## config.mk

```make
export PLATFORM = ihp-sg13g2
export DESIGN_NAME = sprite_blitter_flat
export DESIGN_NICKNAME = d
export VERILOG_FILES = /design/src/rtl/sprite_blitter_if.sv /design/src/rtl/sprite_blitter.sv /design/src/flat_wrapper.sv
export SDC_FILE = /design/constraint.sdc
export NUM_CORES = 1
export LEC_CHECK = 0
export BUFFER_PORTS_ARGS = -buffer_cell sg13g2_buf_2
export CAP_MARGIN = 15
export CORE_MARGIN = 24
export CORE_UTILIZATION = 60
export CTS_CLUSTER_SIZE = 5
export DETAILED_ROUTE_END_ITERATION = 16
export PLACE_DENSITY = 0.82
export SYNTH_ARGS = -nofsm -noshare
export SYNTH_HDL_FRONTEND = slang
export SYNTH_SLANG_ARGS = --single-unit
```

## constraint.sdc

```tcl
create_clock -name Clk -period 5.8 [get_ports Clk]
set_clock_uncertainty 0.1 [all_clocks]
set_input_delay 0.29 -clock Clk [delete_from_list [all_inputs] [get_ports Clk]]
set_output_delay 0.29 -clock Clk [all_outputs]
set_load 0.02 [all_outputs]
```

## src/rtl/sprite_blitter_if.sv

```systemverilog
// Host, sprite-ROM and frame-buffer signals of the sprite blitter.
// The blitter uses the master view; the host/memory side uses the slave view.
interface sprite_blitter_if;
    logic        start;
    logic [9:0]  pos_x;
    logic [9:0]  pos_y;
    logic        busy;
    logic        done;
    logic [10:0] rom_addr;
    logic [4:0]  rom_q;
    logic [16:0] fb_addr;
    logic [4:0]  fb_data;
    logic        fb_we;
    logic        fb_ready;

    modport master (
        input  start, pos_x, pos_y, rom_q, fb_ready,
        output busy, done, rom_addr, fb_addr, fb_data, fb_we
    );

    modport slave (
        output start, pos_x, pos_y, rom_q, fb_ready,
        input  busy, done, rom_addr, fb_addr, fb_data, fb_we
    );
endinterface

```

## src/rtl/sprite_blitter.sv

```systemverilog
// Walks one sprite in raster order, reading palette indices from a synchronous ROM
// and writing the visible, non-transparent ones into the frame buffer.
module sprite_blitter #(
    parameter int         SPR_W  = 21,
    parameter int         SPR_H  = 45,
    parameter int         FB_W   = 320,
    parameter int         FB_H   = 240,
    parameter logic [4:0] TRANSP = 5'd0
) (
    input  logic                 Clk,
    input  logic                 Reset,
    sprite_blitter_if.master     bus
);
    localparam int SX_W = $clog2(SPR_W);
    localparam int SY_W = $clog2(SPR_H);

    typedef enum logic [2:0] {S_IDLE, S_FETCH, S_LATCH, S_WRITE, S_DONE} state_t;

    state_t          r_state, w_state_nxt;
    logic [SX_W-1:0] r_sx;
    logic [SY_W-1:0] r_sy;
    logic [9:0]      r_px, r_py;
    logic [4:0]      r_pix;
    logic            w_adv, w_last, w_clip;
    logic [10:0]     w_x, w_y;

    // Screen coordinates carry an extra bit so off-screen pixels clip instead of wrapping.
    assign w_x    = {1'b0, r_px} + 11'(r_sx);
    assign w_y    = {1'b0, r_py} + 11'(r_sy);
    assign w_clip = (w_x >= 11'(FB_W)) || (w_y >= 11'(FB_H));
    assign w_last = (r_sx == SX_W'(SPR_W-1)) && (r_sy == SY_W'(SPR_H-1));

    always_comb begin
        w_state_nxt = r_state;
        w_adv       = 1'b0;
        case (r_state)
            S_IDLE:  if (bus.start) w_state_nxt = S_FETCH;
            S_FETCH: if (w_clip) w_adv = 1'b1; else w_state_nxt = S_LATCH;
            S_LATCH: if (bus.rom_q == TRANSP) w_adv = 1'b1; else w_state_nxt = S_WRITE;
            S_WRITE: if (bus.fb_ready) w_adv = 1'b1;
            S_DONE:  w_state_nxt = S_IDLE;
            default: w_state_nxt = S_IDLE;
        endcase
        if (w_adv) w_state_nxt = w_last ? S_DONE : S_FETCH;
    end

    always_ff @(posedge Clk or posedge Reset) begin
        if (Reset) r_state <= S_IDLE;
        else       r_state <= w_state_nxt;
    end

    always_ff @(posedge Clk or posedge Reset) begin
        if (Reset) begin
            r_sx  <= '0;
            r_sy  <= '0;
            r_px  <= '0;
            r_py  <= '0;
            r_pix <= '0;
        end else begin
            if (r_state == S_IDLE && bus.start) begin
                r_px <= bus.pos_x;
                r_py <= bus.pos_y;
                r_sx <= '0;
                r_sy <= '0;
            end
            if (r_state == S_LATCH) r_pix <= bus.rom_q;
            if (w_adv) begin
                if (r_sx == SX_W'(SPR_W-1)) begin
                    r_sx <= '0;
                    r_sy <= w_last ? '0 : r_sy + 1'b1;
                end else begin
                    r_sx <= r_sx + 1'b1;
                end
            end
        end
    end

    assign bus.busy     = (r_state == S_FETCH) || (r_state == S_LATCH) || (r_state == S_WRITE);
    assign bus.done     = (r_state == S_DONE);
    assign bus.fb_we    = (r_state == S_WRITE);
    assign bus.fb_data  = r_pix;
    assign bus.rom_addr = 11'(r_sy) * 11'(SPR_W) + 11'(r_sx);
    assign bus.fb_addr  = 17'(w_y) * 17'(FB_W) + 17'(w_x);
endmodule

```

## src/flat_wrapper.sv

```systemverilog
// flat-port wrapper written by rule: the top's interface ports become plain ports
module sprite_blitter_flat 
#(
    parameter int         SPR_W  = 21,
    parameter int         SPR_H  = 45,
    parameter int         FB_W   = 320,
    parameter int         FB_H   = 240,
    parameter logic [4:0] TRANSP = 5'd0
)
  (Clk, Reset, bus_start, bus_pos_x, bus_pos_y, bus_rom_q, bus_fb_ready, bus_busy, bus_done, bus_rom_addr, bus_fb_addr, bus_fb_data, bus_fb_we);
  sprite_blitter_if bus_i ();
  input  logic Clk;
  input  logic Reset;
  input wire logic [$bits(bus_i.start)-1:0] bus_start;
  input wire logic [$bits(bus_i.pos_x)-1:0] bus_pos_x;
  input wire logic [$bits(bus_i.pos_y)-1:0] bus_pos_y;
  input wire logic [$bits(bus_i.rom_q)-1:0] bus_rom_q;
  input wire logic [$bits(bus_i.fb_ready)-1:0] bus_fb_ready;
  output wire logic [$bits(bus_i.busy)-1:0] bus_busy;
  output wire logic [$bits(bus_i.done)-1:0] bus_done;
  output wire logic [$bits(bus_i.rom_addr)-1:0] bus_rom_addr;
  output wire logic [$bits(bus_i.fb_addr)-1:0] bus_fb_addr;
  output wire logic [$bits(bus_i.fb_data)-1:0] bus_fb_data;
  output wire logic [$bits(bus_i.fb_we)-1:0] bus_fb_we;
  assign bus_i.start = bus_start;
  assign bus_i.pos_x = bus_pos_x;
  assign bus_i.pos_y = bus_pos_y;
  assign bus_i.rom_q = bus_rom_q;
  assign bus_i.fb_ready = bus_fb_ready;
  assign bus_busy = bus_i.busy;
  assign bus_done = bus_i.done;
  assign bus_rom_addr = bus_i.rom_addr;
  assign bus_fb_addr = bus_i.fb_addr;
  assign bus_fb_data = bus_i.fb_data;
  assign bus_fb_we = bus_i.fb_we;
  sprite_blitter #(.SPR_W(SPR_W), .SPR_H(SPR_H), .FB_W(FB_W), .FB_H(FB_H), .TRANSP(TRANSP)) u_core (.Clk(Clk), .Reset(Reset), .bus(bus_i));
endmodule
```

## ihp-sg13g2_excerpts/config.mk

```make
# Excerpt of ihp-sg13g2/config.mk
# A value set with ?= is a default, which the design's own settings replace.
export DONT_USE_CELLS += \
sg13g2_lgcp_1 \
sg13g2_sighold \
sg13g2_slgcp_1 \
sg13g2_dfrbp_2
export CORE_MARGIN ?= 17.5
export PLACE_DENSITY ?= 0.65
export MIN_ROUTING_LAYER    ?= Metal2
export MAX_ROUTING_LAYER    ?= Metal5
```

## ihp-sg13g2_excerpts/tech.lef

```lef
# Excerpt of ihp-sg13g2/lef/sg13g2_tech.lef
LAYER Metal1
  TYPE ROUTING ;
  DIRECTION HORIZONTAL ;
  PITCH 0.42 ;
  WIDTH 0.16 ;
END Metal1
LAYER Metal2
  TYPE ROUTING ;
  DIRECTION VERTICAL ;
  PITCH 0.48 ;
  WIDTH 0.20 ;
END Metal2
LAYER Metal3
  TYPE ROUTING ;
  DIRECTION HORIZONTAL ;
  PITCH 0.42 ;
  WIDTH 0.20 ;
END Metal3
LAYER Metal4
  TYPE ROUTING ;
  DIRECTION VERTICAL ;
  PITCH 0.48 ;
  WIDTH 0.20 ;
END Metal4
LAYER Metal5
  TYPE ROUTING ;
  DIRECTION HORIZONTAL ;
  PITCH 0.42 ;
  WIDTH 0.20 ;
END Metal5
# Excerpt of ihp-sg13g2/lef/sg13g2_stdcell.lef
SITE CoreSite
  CLASS CORE ;
  SIZE 0.48 BY 3.78 ;
END CoreSite
```

## ihp-sg13g2_excerpts/setRC.tcl

```tcl
# Excerpt of ihp-sg13g2/setRC.tcl
# Resistance in kohm and capacitance in pF, per um of wire. Final timing uses extracted values instead.
set_layer_rc -layer Metal2 -resistance 2.53519E-03 -capacitance 1.69121E-04
set_layer_rc -layer Metal3 -resistance 1.54329E-03 -capacitance 1.82832E-04
set_layer_rc -layer Metal4 -resistance 6.31424E-04 -capacitance 1.66454E-04
set_layer_rc -layer Metal5 -resistance 6.84051E-04 -capacitance 8.57431E-05
set_wire_rc -signal -resistance 2.07259E-03 -capacitance 1.73072E-04
set_wire_rc -clock -resistance 2.48603E-03 -capacitance 1.44812E-04
```

## ihp-sg13g2_excerpts/cells.lib

```liberty
/* Parts of the Liberty data used for synthesis and timing (excerpt, values as in the source).
   Cells: for some kinds of gate, the type with the most total area after synthesis (run 1). Some
   cells of the worst setup path after layout (run 1) are included. Some of that path's arcs have
   their delay table, with only the index points near the path's slews and loads. Everything else is
   left out. */
/* ihp-sg13g2/lib/sg13g2_stdcell_typ_1p20V_25C.lib */
library (sg13g2_stdcell_typ_1p20V_25C) {
  delay_model : table_lookup;
  capacitive_load_unit (1,pf);
  leakage_power_unit : "1pW";
  time_unit : "1ns";
  voltage_unit : "1V";
  input_threshold_pct_fall : 50;
  input_threshold_pct_rise : 50;
  nom_temperature : 25;
  nom_voltage : 1.2;
  output_threshold_pct_fall : 50;
  output_threshold_pct_rise : 50;
  slew_lower_threshold_pct_fall : 20;
  slew_lower_threshold_pct_rise : 20;
  slew_upper_threshold_pct_fall : 80;
  slew_upper_threshold_pct_rise : 80;
  operating_conditions (sg13g2_stdcell_typ_1p20V_25C) {
    process : 1;
    temperature : 25;
    voltage : 1.2;
  }
  lu_table_template (TIMING_DELAY_7x7ds1) {
    variable_1 : input_net_transition;
    variable_2 : total_output_net_capacitance;
  }
  cell (sg13g2_a21oi_2) {
    area : 14.5152;
    pin (Y) {
      direction : "output";
      function : "!((A1*A2)+B1)";
      timing () {
        related_pin : "A1";
        timing_sense : negative_unate;
        timing_type : combinational;
        cell_fall (TIMING_DELAY_7x7ds1) {
          index_1 ("0.0966, 0.174, 0.3294, 0.6408");
          index_2 ("0.001, 0.0468");
          values ( \
            "0.0637239, 0.17566", \
            "0.0806653, 0.212489", \
            "0.103948, 0.270867", \
            "0.136403, 0.357858" \
          );
        }
      }
    }
    pin (A1) {
      direction : "input";
      capacitance : 0.00581304;
    }
    pin (A2) {
      direction : "input";
      capacitance : 0.00608028;
    }
    pin (B1) {
      direction : "input";
      capacitance : 0.00564011;
    }
  }
  cell (sg13g2_buf_1) {
    area : 7.2576;
    pin (X) {
      direction : "output";
      function : "A";
      timing () {
        related_pin : "A";
        timing_sense : positive_unate;
        timing_type : combinational;
        cell_rise (TIMING_DELAY_7x7ds1) {
          index_1 ("0.0186, 0.0966, 0.174");
          index_2 ("0.039, 0.0648, 0.108");
          values ( \
            "0.158891, 0.230819, 0.350969", \
            "0.192875, 0.26469, 0.385024", \
            "0.214343, 0.286279, 0.406452" \
          );
        }
      }
    }
    pin (A) {
      direction : "input";
      capacitance : 0.00226339;
    }
  }
  cell (sg13g2_dfrbpq_1) {
    area : 48.9888;
    cell_leakage_power : 510.516;
    pin (Q) {
      direction : "output";
      function : "IQ";
    }
    pin (CLK) {
      direction : "input";
      capacitance : 0.00276968;
    }
    pin (D) {
      direction : "input";
      capacitance : 0.00141962;
    }
    pin (RESET_B) {
      direction : "input";
      capacitance : 0.00508666;
    }
    ff (IQ,IQN) {
      clear : "RESET_B'";
      clocked_on : "CLK";
      next_state : "D";
    }
  }
  cell (sg13g2_mux2_1) {
    area : 18.144;
    cell_leakage_power : 246.339;
    pin (X) {
      direction : "output";
      function : "(!S*A0)+(S*A1)";
    }
    pin (A0) {
      direction : "input";
      capacitance : 0.00278055;
    }
    pin (A1) {
      direction : "input";
      capacitance : 0.00288461;
    }
    pin (S) {
      direction : "input";
      capacitance : 0.00505031;
    }
  }
  cell (sg13g2_nand3b_1) {
    area : 12.7008;
    pin (Y) {
      direction : "output";
      function : "!(!A_N*B*C)";
      timing () {
        related_pin : "B";
        timing_sense : negative_unate;
        timing_type : combinational;
        cell_fall (TIMING_DELAY_7x7ds1) {
          index_1 ("0.0966, 0.174, 0.3294");
          index_2 ("0.001, 0.0234");
          values ( \
            "0.0810279, 0.225939", \
            "0.0980159, 0.25704", \
            "0.121287, 0.31072" \
          );
        }
      }
    }
    pin (A_N) {
      direction : "input";
      capacitance : 0.00222256;
    }
    pin (B) {
      direction : "input";
      capacitance : 0.00297309;
    }
    pin (C) {
      direction : "input";
      capacitance : 0.00298984;
    }
  }
  cell (sg13g2_o21ai_1) {
    area : 9.072;
    pin (Y) {
      direction : "output";
      function : "!((A1+A2)*B1)";
      timing () {
        related_pin : "A2";
        timing_sense : negative_unate;
        timing_type : combinational;
        cell_rise (TIMING_DELAY_7x7ds1) {
          index_1 ("0.0186, 0.0966");
          index_2 ("0.001, 0.0234");
          values ( \
            "0.0584838, 0.216364", \
            "0.0878974, 0.251992" \
          );
        }
      }
    }
    pin (A1) {
      direction : "input";
      capacitance : 0.00337155;
    }
    pin (A2) {
      direction : "input";
      capacitance : 0.0033406;
    }
    pin (B1) {
      direction : "input";
      capacitance : 0.00320963;
    }
  }
  cell (sg13g2_or2_1) {
    area : 9.072;
    pin (X) {
      direction : "output";
      function : "(A+B)";
      timing () {
        related_pin : "A";
        timing_sense : positive_unate;
        timing_type : combinational;
        cell_rise (TIMING_DELAY_7x7ds1) {
          index_1 ("0.174, 0.3294");
          index_2 ("0.001, 0.0234");
          values ( \
            "0.117497, 0.184864", \
            "0.152188, 0.221451" \
          );
        }
      }
    }
    pin (A) {
      direction : "input";
      capacitance : 0.00246875;
    }
    pin (B) {
      direction : "input";
      capacitance : 0.00229712;
    }
  }
  cell (sg13g2_xnor2_1) {
    area : 14.5152;
    cell_leakage_power : 194.767;
    pin (Y) {
      direction : "output";
      function : "!(A^B)";
      timing () {
        related_pin : "B";
        timing_sense : non_unate;
        timing_type : combinational;
        cell_rise (TIMING_DELAY_7x7ds1) {
          index_1 ("0.0966, 0.174, 0.3294, 0.6408");
          index_2 ("0.001, 0.0234, 0.039, 0.0648, 0.108");
          values ( \
            "0.0754391, 0.216223, 0.306536, 0.455278, 0.70431", \
            "0.0931871, 0.250497, 0.341779, 0.490536, 0.739384", \
            "0.117208, 0.310498, 0.410206, 0.56315, 0.812356", \
            "0.149833, 0.402467, 0.524303, 0.697577, 0.959387" \
          );
        }
      }
    }
    pin (A) {
      direction : "input";
      capacitance : 0.00562179;
    }
    pin (B) {
      direction : "input";
      capacitance : 0.00508831;
    }
  }
}
```

=== Cells and area after synthesis (run 1), for the excerpt's cell types ===
{| class="wikitable"
|+ Instances and area
! cell !! count !! total area (um2)
|-
| dfrbpq_1 || 39 || 1910.6
|-
| xnor2_1 || 52 || 754.8
|-
| mux2_1 || 38 || 689.5
|-
| o21ai_1 || 67 || 607.8
|-
| buf_1 || 47 || 341.1
|-
| or2_1 || 13 || 117.9
|-
| nand3b_1 || 3 || 38.1
|-
| a21oi_2 || 2 || 29.0
|-
| other types (27) || 394 || 3775.3
|-
| all cells || 655 || 8264.1
|}

=== Worst setup path after layout (run 1), arc by arc ===
Extracted parasitics: loads include the wires, and delays are computed at the effective capacitance, not at the whole load.

* Path type: reg2out
* Launch clock arrival: 0.2210 ns

{| class="wikitable"
|+ Arcs
! cell !! timing arc !! transitions !! input wire delay (ns) !! slew at the input (ns) !! load (pF) !! arc delay (ns)
|-
| dfrbpq_1 || CLK to Q || rise to rise || 0.0000 || 0.0404 || 0.0341 || 0.2617
|-
| buf_1 || A to X || rise to rise || 0.0004 || 0.1438 || 0.0396 || 0.2074
|-
| xnor2_1 || B to Y || rise to rise || 0.0002 || 0.1665 || 0.0429 || 0.3606
|-
| xnor2_1 || B to Y || rise to rise || 0.0010 || 0.3747 || 0.0240 || 0.3281
|-
| or2_1 || B to X || rise to rise || 0.0001 || 0.2702 || 0.0050 || 0.1387
|-
| a221oi_1 || C1 to Y || rise to fall || 0.0000 || 0.0390 || 0.0172 || 0.0727
|-
| nor4_1 || D to Y || fall to rise || 0.0003 || 0.1451 || 0.0107 || 0.2271
|-
| or2_1 || A to X || rise to rise || 0.0001 || 0.2389 || 0.0044 || 0.1423
|-
| o21ai_1 || A2 to Y || rise to fall || 0.0000 || 0.0353 || 0.0104 || 0.0848
|-
| nor4_2 || C to Y || fall to rise || 0.0001 || 0.0914 || 0.0201 || 0.2292
|-
| nand3b_1 || B to Y || rise to fall || 0.0004 || 0.2229 || 0.0114 || 0.1838
|-
| a22oi_1 || B2 to Y || fall to rise || 0.0001 || 0.1373 || 0.0311 || 0.2787
|-
| a21oi_2 || A1 to Y || rise to fall || 0.0007 || 0.2864 || 0.0039 || 0.1075
|-
| o21ai_1 || A2 to Y || fall to rise || 0.0000 || 0.0733 || 0.0042 || 0.1021
|-
| nand4_1 || C to Y || rise to fall || 0.0000 || 0.0832 || 0.0066 || 0.1459
|-
| buf_2 || A to X || fall to fall || 0.0001 || 0.1104 || 0.0228 || 0.1314
|}

* Arrival: 3.2271 ns
* Required time: 5.4100 ns
* Path slack: 2.1829 ns

==> implementation parameters, run 1 <==
Parameter                              Value

Run status
  Run status    finished clean

Timing
  Max-fanout violation count    0
  Setup TNS    0 ps
  F_max    roughly 0.28 GHz
  Minimum period implied by the final worst setup slack    3620 ps
  Slew headroom    0.818
  Endpoints failing setup    0
  Max Transition Viols Final    0
  WHS    about 150 ps
  Final clock period utilization by the worst path    0.624
  Count of endpoints failing hold in the final timing report    0
  Unrepaired setup endpoints after global routing    no
  Setup ws final    about 2200 ps
  Actual transition at the worst max-transition pin    about 460 ps

Place
  Routability-driven placement congestion ratio    0.484
  Post-detailed-placement half-perimeter wirelength    14.4 mm
  Cell count after placement    a little over 700
  DP Worst Slack    around 2500 ps
  Count of buffers from port buffering    64

Synthesis
  Area share of and/or/nand/nor cells after synthesis    0.276
  Most instantiated library cell after synthesis    o21ai_1
  Post-synth top area share    0.231
  Avg Cell Area, Syn    about 13 um^2
  Flip-flop cell with the highest count after synthesis    dfrbpq_1
  Number of synthesis warnings    1
  Gate count of the mapped netlist    between 600 and 700
  Largest family of logic cells by synthesized area    simple AND/OR/NAND/NOR gates
  Post-synthesis instance area    0.00826 mm^2
  Cells taking the most area after synthesis    dfrbpq_1 (23%), xnor2_1 (9.1%), mux2_1 (8.3%), o21ai_1 (7.4%), nand2_1 (4.9%)
  Sequential share of the synthesized area    0.231
  Number of distinct library cell variants in the gate-level netlist after synthesis    35
  Cell types with the highest counts after synthesis    o21ai_1 (67), nand2_1 (56), nor2_1 (53)
  Dominant cell type by area after synthesis    dfrbpq_1
  Post-synthesis sequential element count    39
  Compound-gate portion of the synthesized area    0.195
  Syn nets    around 680
  Share of the synthesized netlist area taken by xor and xnor gates    0.130
  Proportion of synthesized area in mux cells    0.0834

Routing
  First DRT Iteration DRCs    approximately 440
  Sum of routed wire segments on Metal2    9.42 mm
  Metal3 routed wirelength    7.43 mm
  DRC    0
  Via density per instance    about 7
  Length of the first detailed-routing pass in iterations    5
  Total vias in the final route    between 4,000 and 5,000
  Total Wirelength    ~18 mm
  Post-detailed-route count of antenna-violating nets    0
  Average wire length per cell after detail routing    approximately 25 um
  Metal4 Routed Length    about 960 um

Layout
  Area used by multi-input combinational logic    around 0.0057 mm^2
  Layout overhead on the synthesized area    6.32%
  N_diodes    0
  Fillcell total    around 730
  Final net count    approximately 750
  Fraction of final layout cells sized beyond drive strength 1    0.116
  Sequential Area    about 0.0019 mm^2
  Count of non-filler cells in the finished layout    about 720

Critical path
  WP buf/inv    2
  Critical path cell sequence    buf_1 -> xnor2_1 -> xnor2_1 -> or2_1 -> a221oi_1 -> nor4_1 -> or2_1 -> o21ai_1 -> nor4_2 -> nand3b_1 -> a22oi_1 -> a21oi_2 -> o21ai_1 -> nand4_1 -> buf_2
  Required time worst endpoint    around 5400 ps
  Master of the slowest instance on the critical path    xnor2_1
  CP endpoint kind    primary output
  Arrival time worst endpoint    3230 ps
  Type of the worst setup path    register to primary output
  CP delay by family, top    simple AND/OR/NAND/NOR gates
  Crit path largest cell delay    between 300 and 400 ps
  Critical path peak fanout    8
  Critical Path Start Type    register

Global routing
  GR peak layer    Metal2
  GRT Metal4 Usage    0.000504
  Pin count of the biggest net entering global routing    9
  Total grt overflow    0
  Number of global-route vias before repair    roughly 4,600
  Initial antenna violation count    0
  Overall fraction of global-route tracks in use    0.0881
  Metal3 layer usage reported by global route    0.127
  Global-route wire length before repair    around 28 mm
  Metal2 global-route usage    0.237

Floorplan
  Standard cell core area    around 0.013 mm^2
  Number of well taps    0
  Area of the die    approximately 0.027 mm^2
  Die Height    ~170 um
  Starting density of the core    0.622
  Number of primary I/O pins    between 60 and 70
  Die width    approximately 170 um
  Total number of placement rows    30

Clock network
  Number of CTS-inserted buffers    9
  Clock-pin slew on the worst setup and hold paths    roughly 40 ps
  Sinks on Clock Net    39
  Cell at the root of the clock tree    buf_4
  Gates resized, CTS repair    0
  Clk buf depth    2
  Worst skew pair latency    220 ps
  Hold bufs inserted after CTS    0
  Count of H-tree levels built during CTS    3
  TritonCTS clock tree    built
  Post-CTS Setup Repair Bufs    0

Worst hold path
  Tightest Hold Check Type    input port to register

Job
  Max-cap violations    0
## registers in the layout (all words and copies together) (netlist names)
name	count
u_core.r_px	10
u_core.r_py	10
u_core.r_sy	6
u_core.bus.fb_data	5
u_core.r_sx	5
u_core.r_state	3
## per-stage QoR
step,util,cell area [um^2]
final,0.662,8790
after global routing,0.662,8790
after CTS,0.662,8790
after detailed placement,0.651,8650
after global placement,0.651,8650
after floorplan,-,8260
## cells in the final DEF, fill, tap and decap left out, types with 11 or more instances in the layout
master,instances
a21o_1,21
a21oi_1,43
a221oi_1,13
a22oi_1,12
and2_1,19
buf_1,49
buf_2,64
dfrbpq_1,39
inv_1,28
mux2_1,38
nand2_1,56
nand3_1,28
nand4_1,11
nor2_1,53
nor3_1,27
nor4_1,15
o21ai_1,67
or2_1,13
xnor2_1,52
xor2_1,22
## path summary, 6_finish.rpt
path                       slack, ps               endpoint  cells after the start             startpoint
min in group asynchronous        290         u_core.r_px[1]                      2                  Reset
hold reg to reg                  220  u_core.bus.fb_data[1]                      1  u_core.bus.fb_data[1]
setup / recovery                2180        bus_fb_addr[16]                     15         u_core.r_py[1]
hold / removal                   150         u_core.r_px[0]                      2           bus_pos_x[0]
setup reg to reg                2900         u_core.r_sy[3]                     16         u_core.r_py[1]
max in group asynchronous       4540         u_core.r_sy[1]                      5                  Reset
## logic make-up after synthesis
kind of cell           Yosys count
AO/OA/AOI/OAI                  158
XOR/XNOR                        74
buffers and inverters           89
flip-flops                      39
multiplexers                    38
AND/OR/NAND/NOR                257
## cell type report
class                   count  share of cell area
clock buffers               9              0.0149
multi-input cells         527               0.644
clock inverters             1            0.000619
flip-flops and latches     39               0.217
inverters                  27              0.0167
repair buffers            113               0.107
## per-layer routing
layer	up-vias	share of wire
Metal5	-	0.00051
Metal4	2	0.054
Metal3	243	0.42
Metal2	2312	0.53
Metal1	2418	-
Power of run 1 is not shown: default switching activity piles up to over one toggle a cycle in this logic, so the estimate is an artifact.
==> inputs of run 2 (changes only) <==
--- a/config.mk
+++ b/config.mk
@@ -8,10 +8,10 @@
 export BUFFER_PORTS_ARGS = -buffer_cell sg13g2_buf_2
 export CAP_MARGIN = 15
 export CORE_MARGIN = 24
-export CORE_UTILIZATION = 60
+export CORE_UTILIZATION = 55
 export CTS_CLUSTER_SIZE = 5
 export DETAILED_ROUTE_END_ITERATION = 16
-export PLACE_DENSITY = 0.82
+export PLACE_DENSITY = 0.79
 export SYNTH_ARGS = -nofsm -noshare
 export SYNTH_HDL_FRONTEND = slang
 export SYNTH_SLANG_ARGS = --single-unit
==> constraint.sdc (replaced) <==
create_clock -name Clk -period 3.1 [get_ports Clk]
set_clock_uncertainty 0.1 [all_clocks]
set_input_delay 0.155 -clock Clk [delete_from_list [all_inputs] [get_ports Clk]]
set_output_delay 0.155 -clock Clk [all_outputs]
set_load 0.02 [all_outputs]
==> run 2 against run 1 <==
First-iteration DRC count shrank 19%. Count of clock-buffer cells in the layout is the same. Die area grew 6.4%. Non-clock buffer count grew 39. Critical path depth is the same. Sequential share of layout area shrank 0.94 points. Final cell count grew 5.4%. Utilization shrank 2.1 points. Via count shrank 1.7%. Register-to-register slack lost 2500 ps. Flip-flop and latch count is the same. Wire length grew 1.1%.
==> implementation parameters, run 2 (synthesis gave the netlist of run 1 again) <==
Parameter                              Value

Place
  Count of buffers from port buffering    64
  DP Worst Slack    roughly 200 ps
  Post-detailed-placement half-perimeter wirelength    14.4 mm
  Total placed instance area    between 0.008 and 0.009 mm^2
  Routability-driven placement congestion ratio    between 0.5 and 0.6

Global routing
  Initial antenna violation count    0
  Pin count of the biggest net entering global routing    9
  Overall fraction of global-route tracks in use    0.0819
  Global-route wire length before repair    28.3 mm
  Total grt overflow    0
  Number of global-route vias before repair    4,583

Routing
  Post-detailed-route count of antenna-violating nets    0
  Average wire length per cell after detail routing    about 24 um
  First DRT Iteration DRCs    355
  Total vias in the final route    around 4,900
  DRC    0
  Length of the first detailed-routing pass in iterations    4
  Via density per instance    6.48
  Total Wirelength    roughly 18 mm

Timing
  F_max    0.336 GHz
  WHS    about 20 ps
  Setup ws final    roughly 130 ps
  Actual transition at the worst max-transition pin    448 ps
  Endpoints failing setup    0
  Slew headroom    0.821
  Count of endpoints failing hold in the final timing report    0
  Max-fanout violation count    0
  Final clock period utilization by the worst path    0.959
  Minimum period implied by the final worst setup slack    between 2000 and 3000 ps
  Max Transition Viols Final    0

Layout
  Most used cells in the layout excluding fill and tap cells    buf_1 (73), buf_2 (72), o21ai_1 (67), nand2_1 (56), nor2_1 (53)
  Final net count    785
  Fraction of final layout cells sized beyond drive strength 1    0.127
  Most common cell after layout, fill and taps aside    buf_1
  Post-route cell area    roughly 0.0092 mm^2
  Layout overhead on the synthesized area    11.2%
  Post-layout util    0.641
  N_diodes    0
  Registers with the highest flip-flop counts    u_core.r_px (10), u_core.r_py (10), u_core.r_sy (6)

Clock network
  Number of CTS-inserted buffers    9
  TritonCTS clock tree    built
  Worst skew pair latency    around 220 ps
  Count of H-tree levels built during CTS    3
  Clk buf depth    2
  Sinks on Clock Net    39
  Clock-pin slew on the worst setup and hold paths    40 ps
  Cell at the root of the clock tree    buf_4

Floorplan
  Standard cell core area    between 0.01 and 0.015 mm^2
  Total number of placement rows    31
  Number of primary I/O pins    65
  Die width    ~170 um
  Die Height    171 um
  Starting density of the core    0.576
  Number of well taps    0
  Area of the die    0.0291 mm^2

Critical path
  R2R Path Start    u_core.r_sy[1]
  CP endpoint kind    primary output
  Launch point of the worst path    u_core.r_sy[1]
  Critical path peak fanout    7
  Arrival time worst endpoint    ~2700 ps
  Critical path cell sequence    a22oi_1 -> or3_1 -> a21o_1 -> a21o_1 -> xnor2_1 -> or2_1 -> a221oi_1 -> xor2_1 -> nand3b_1 -> a22oi_1 -> buf_2 -> a21oi_2 -> o21ai_1 -> nand4_1 -> buf_2
  Crit path largest cell delay    between 200 and 300 ps
  Reg-to-reg setup timing slack    ~440 ps
  Critical Path Start Type    register
  Type of the worst setup path    register to primary output
  Required time worst endpoint    2840 ps
  Master of the slowest instance on the critical path    dfrbpq_1

Run status
  Run status    finished clean

Job
  Max-cap violations    0

Worst hold path
  Tightest Hold Check Type    input port to register
  HP Start    bus_pos_x[6]
==> run 2: cell types whose count changed in the layout (fill, tap and decap cells not counted) <==
cell | previous run | this run
dfrbpq_2 | 0 | 1
buf_1 | 49 | 73
dfrbpq_1 | 39 | 38
nor4_2 | 2 | 6
dlygate4sd3_1 | 0 | 7
nor4_1 | 15 | 11
buf_2 | 64 | 72
==> run 2: final cells by class <==
class	count	area, um^2
multi-input combinational	527	5700
fill	771	5150
sequential	39	1910
timing repair buffer	152	1300
inverter	27	147
clock buffer	9	131
clock inverter	1	5.44
==> run 2: critical path: cells and delay by family (launching register included) <==
family / cells / cell delay [ps]
compound gates: 7 / 1010
simple gates: 4 / 620
xor+xnor: 2 / 350
flops: 1 / 260
buf+inv: 2 / 250
==> run 2: final timing paths <==
kind	depth (start not counted)	to
worst max-delay path	15	bus_fb_addr[16]
worst min-delay path	2	u_core.r_px[6]
worst max register to register	15	u_core.r_sy[3]
worst min register to register	1	u_core.bus.fb_data[0]
max in group asynchronous	4	u_core.r_py[3]
min in group asynchronous	2	u_core.r_px[2]
==> run 2: metrics by stage <==
stage                     instances  TNS, ps
final                           755        0
after global routing            755    -69.3
after detailed placement        709        0
after global placement          709        0
after floorplan                 655        0
after CTS                       722        0
==> run 2: metal layers <==
metal	global-route usage	vias up	wire length [um]
Metal1	-	2494	-
Metal2	0.218	2228	9940
Metal3	0.120	158	7430
Metal4	0.000311	10	609
Metal5	0	-	32
==> run 2: what timing repair did <==
| item | 4_1_cts | 5_1_grt |
|---|---|---|
| hold endpoints to repair | 0 | 7 |
| endpoints found under the setup margin | 1 | 2 |
| resized for setup | 0 | 10 |
| pin swaps | 2 | 22 |
| hold buffers | 0 | 7 |
| setup buffers | 3 | 26 |
Power of run 2 is left out for the same reason.
==> inputs of run 3 (changes only) <==
--- a/config.mk
+++ b/config.mk
@@ -8,10 +8,11 @@
 export BUFFER_PORTS_ARGS = -buffer_cell sg13g2_buf_2
 export CAP_MARGIN = 15
 export CORE_MARGIN = 24
-export CORE_UTILIZATION = 55
+export CORE_UTILIZATION = 45
 export CTS_CLUSTER_SIZE = 5
 export DETAILED_ROUTE_END_ITERATION = 16
-export PLACE_DENSITY = 0.79
+export HOLD_SLACK_MARGIN = 0.12
+export PLACE_DENSITY = 0.66
 export SYNTH_ARGS = -nofsm -noshare
 export SYNTH_HDL_FRONTEND = slang
 export SYNTH_SLANG_ARGS = --single-unit
==> run 3 against run 2 <==
Flip-flop and latch count is the same. Via count grew 3.8%. Non-clock buffer count grew 26. Global-route usage shrank 0.92 points. Critical path depth is the same. First-iteration DRC count shrank 9.0%. Final cell count grew 3.4%. Worst setup slack gained 61 ps. Hold slack gained 140 ps. Wire length grew 6.5%. Final area grew 3.9%. Utilization shrank 11 points. Critical endpoint unchanged.
==> implementation parameters, run 3 (synthesis gave the netlist of run 1 again) <==
Parameter                              Value

Layout
  Most common cell after layout, fill and taps aside    buf_1
  Layout overhead on the synthesized area    15.6%
  Fraction of final layout cells sized beyond drive strength 1    0.128
  Sequential Area    ~0.0019 mm^2
  Most used cells in the layout excluding fill and tap cells    buf_1 (80), buf_2 (71), o21ai_1 (67), nand2_1 (55), nor2_1 (53)
  Final net count    roughly 810
  Post-layout util    0.533
  Area used by multi-input combinational logic    between 0.005 and 0.006 mm^2
  Registers with the highest flip-flop counts    u_core.r_px (10), u_core.r_py (10), u_core.r_sy (6)
  N_diodes    0
  Fillcell total    roughly 1,100

Global routing
  Number of global-route vias before repair    4,766
  Overall fraction of global-route tracks in use    0.0728
  Initial antenna violation count    0
  Total grt overflow    0
  Global-route wire length before repair    around 29 mm
  Pin count of the biggest net entering global routing    9

Clock network
  Count of H-tree levels built during CTS    3
  Clk buf depth    2
  Worst skew pair latency    around 220 ps
  Number of CTS-inserted buffers    9
  Clock-pin slew on the worst setup and hold paths    around 40 ps
  TritonCTS clock tree    built
  Cell at the root of the clock tree    buf_4
  Sinks on Clock Net    39

Routing
  First DRT Iteration DRCs    about 320
  DRC    0
  Length of the first detailed-routing pass in iterations    5
  Average wire length per cell after detail routing    around 25 um
  Total vias in the final route    approximately 5,100
  Post-detailed-route count of antenna-violating nets    0
  Via density per instance    roughly 6.5
  Total Wirelength    ~19 mm

Timing
  Count of endpoints failing hold in the final timing report    0
  Max Transition Viols Final    0
  Minimum period implied by the final worst setup slack    approximately 2900 ps
  Final clock period utilization by the worst path    0.939
  Actual transition at the worst max-transition pin    between 400 and 500 ps
  Slew headroom    0.834
  Max-fanout violation count    0
  Endpoints failing setup    0
  F_max    ~0.34 GHz

Run status
  Run status    finished clean

Floorplan
  Standard cell core area    0.0179 mm^2
  Die width    184 um
  Number of primary I/O pins    65
  Area of the die    between 0.03 and 0.04 mm^2
  Die Height    roughly 180 um
  Total number of placement rows    35
  Starting density of the core    0.461
  Number of well taps    0

Critical path
  Critical path peak fanout    8
  Master of the slowest instance on the critical path    dfrbpq_2
  Crit path largest cell delay    approximately 240 ps
  Arrival time worst endpoint    around 2700 ps
  Critical path cell sequence    a22oi_1 -> or3_1 -> a21o_2 -> a21o_2 -> xnor2_1 -> or2_1 -> a221oi_1 -> xor2_1 -> nand3b_1 -> a22oi_1 -> buf_1 -> a21o_1 -> a21oi_1 -> nand4_1 -> buf_2
  Critical Path Start Type    register
  Type of the worst setup path    register to primary output
  CP endpoint kind    primary output
  Required time worst endpoint    about 2800 ps

Job
  Max-cap violations    0

Place
  Count of buffers from port buffering    64
  Routability-driven placement congestion ratio    0.492
  Post-detailed-placement half-perimeter wirelength    15.1 mm

Worst hold path
  Tightest Hold Check Type    input port to register
==> run 3: changes by cell type in the layout (fill, tap and decap cells not counted), moves of 2 or more <==
cell           delta
a21o_1            -2
dfrbpq_1          -2
buf_1             +7
dlygate4sd3_1    +19
nor4_2            -2
dfrbpq_2          +2
a21o_2            +2
nor4_1            +2
==> run 3: per-stage QoR <==
step	area (um^2)	setup TNS [ps]	worst slack [ps]	std cells	hold WS, ps
CTS	9280	0	43.6	751	141
finish	9550	0	189	781	158
global route	9550	-90.0	-45.6	781	165
floorplan	8260	0	482	655	184
global placement	8680	0	290	710	207
detailed placement	8680	0	177	710	209
==> run 3: cell type report <==
cell class / instances / share of cell area
multi-input combinational: 527 / 0.596
clock inverter: 1 / 0.000570
inverter: 27 / 0.0154
sequential: 39 / 0.201
timing repair buffer: 178 / 0.174
clock buffer: 9 / 0.0137
==> run 3: final timing paths <==
path | to | slack, ps | cells past startpoint | from
min | u_core.r_state[0] | 160 | 4 | bus_start
max in group asynchronous | u_core.r_py[2] | 1620 | 6 | Reset
min in group asynchronous | u_core.r_px[3] | 490 | 3 | Reset
max | bus_fb_addr[16] | 190 | 15 | u_core.r_py[1]
max reg2reg | u_core.r_sy[3] | 480 | 15 | u_core.r_py[1]
min reg2reg | u_core.bus.fb_data[0] | 220 | 1 | u_core.bus.fb_data[0]
==> run 3: critical path: cells and delay by family (launching register included) <==
| kind | cells | cell delay, ps |
|---|---|---|
| compound gates | 7 | 1090 |
| xor+xnor | 2 | 320 |
| buf+inv | 2 | 240 |
| flops | 1 | 240 |
| simple gates | 4 | 540 |
==> run 3: repair_timing <==
| action | in CTS | in global routing |
|---|---|---|
| hold buffers | 26 | 0 |
| gates resized for setup | 0 | 16 |
| endpoints found under the hold margin | 28 | 0 |
| setup buffers | 5 | 30 |
| pin swaps | 3 | 17 |
| endpoints found under the setup margin | 1 | 2 |
==> run 3: per-layer routing <==
layer,track usage,wire length (um),part of all wire,vias up
Metal4,0,844,0.044,2
Metal3,0.106,7860,0.41,190
Metal5,0,7,0.00037,-
Metal2,0.195,10500,0.55,2335
Metal1,-,-,-,2551
Power of run 3 is left out for the same reason.
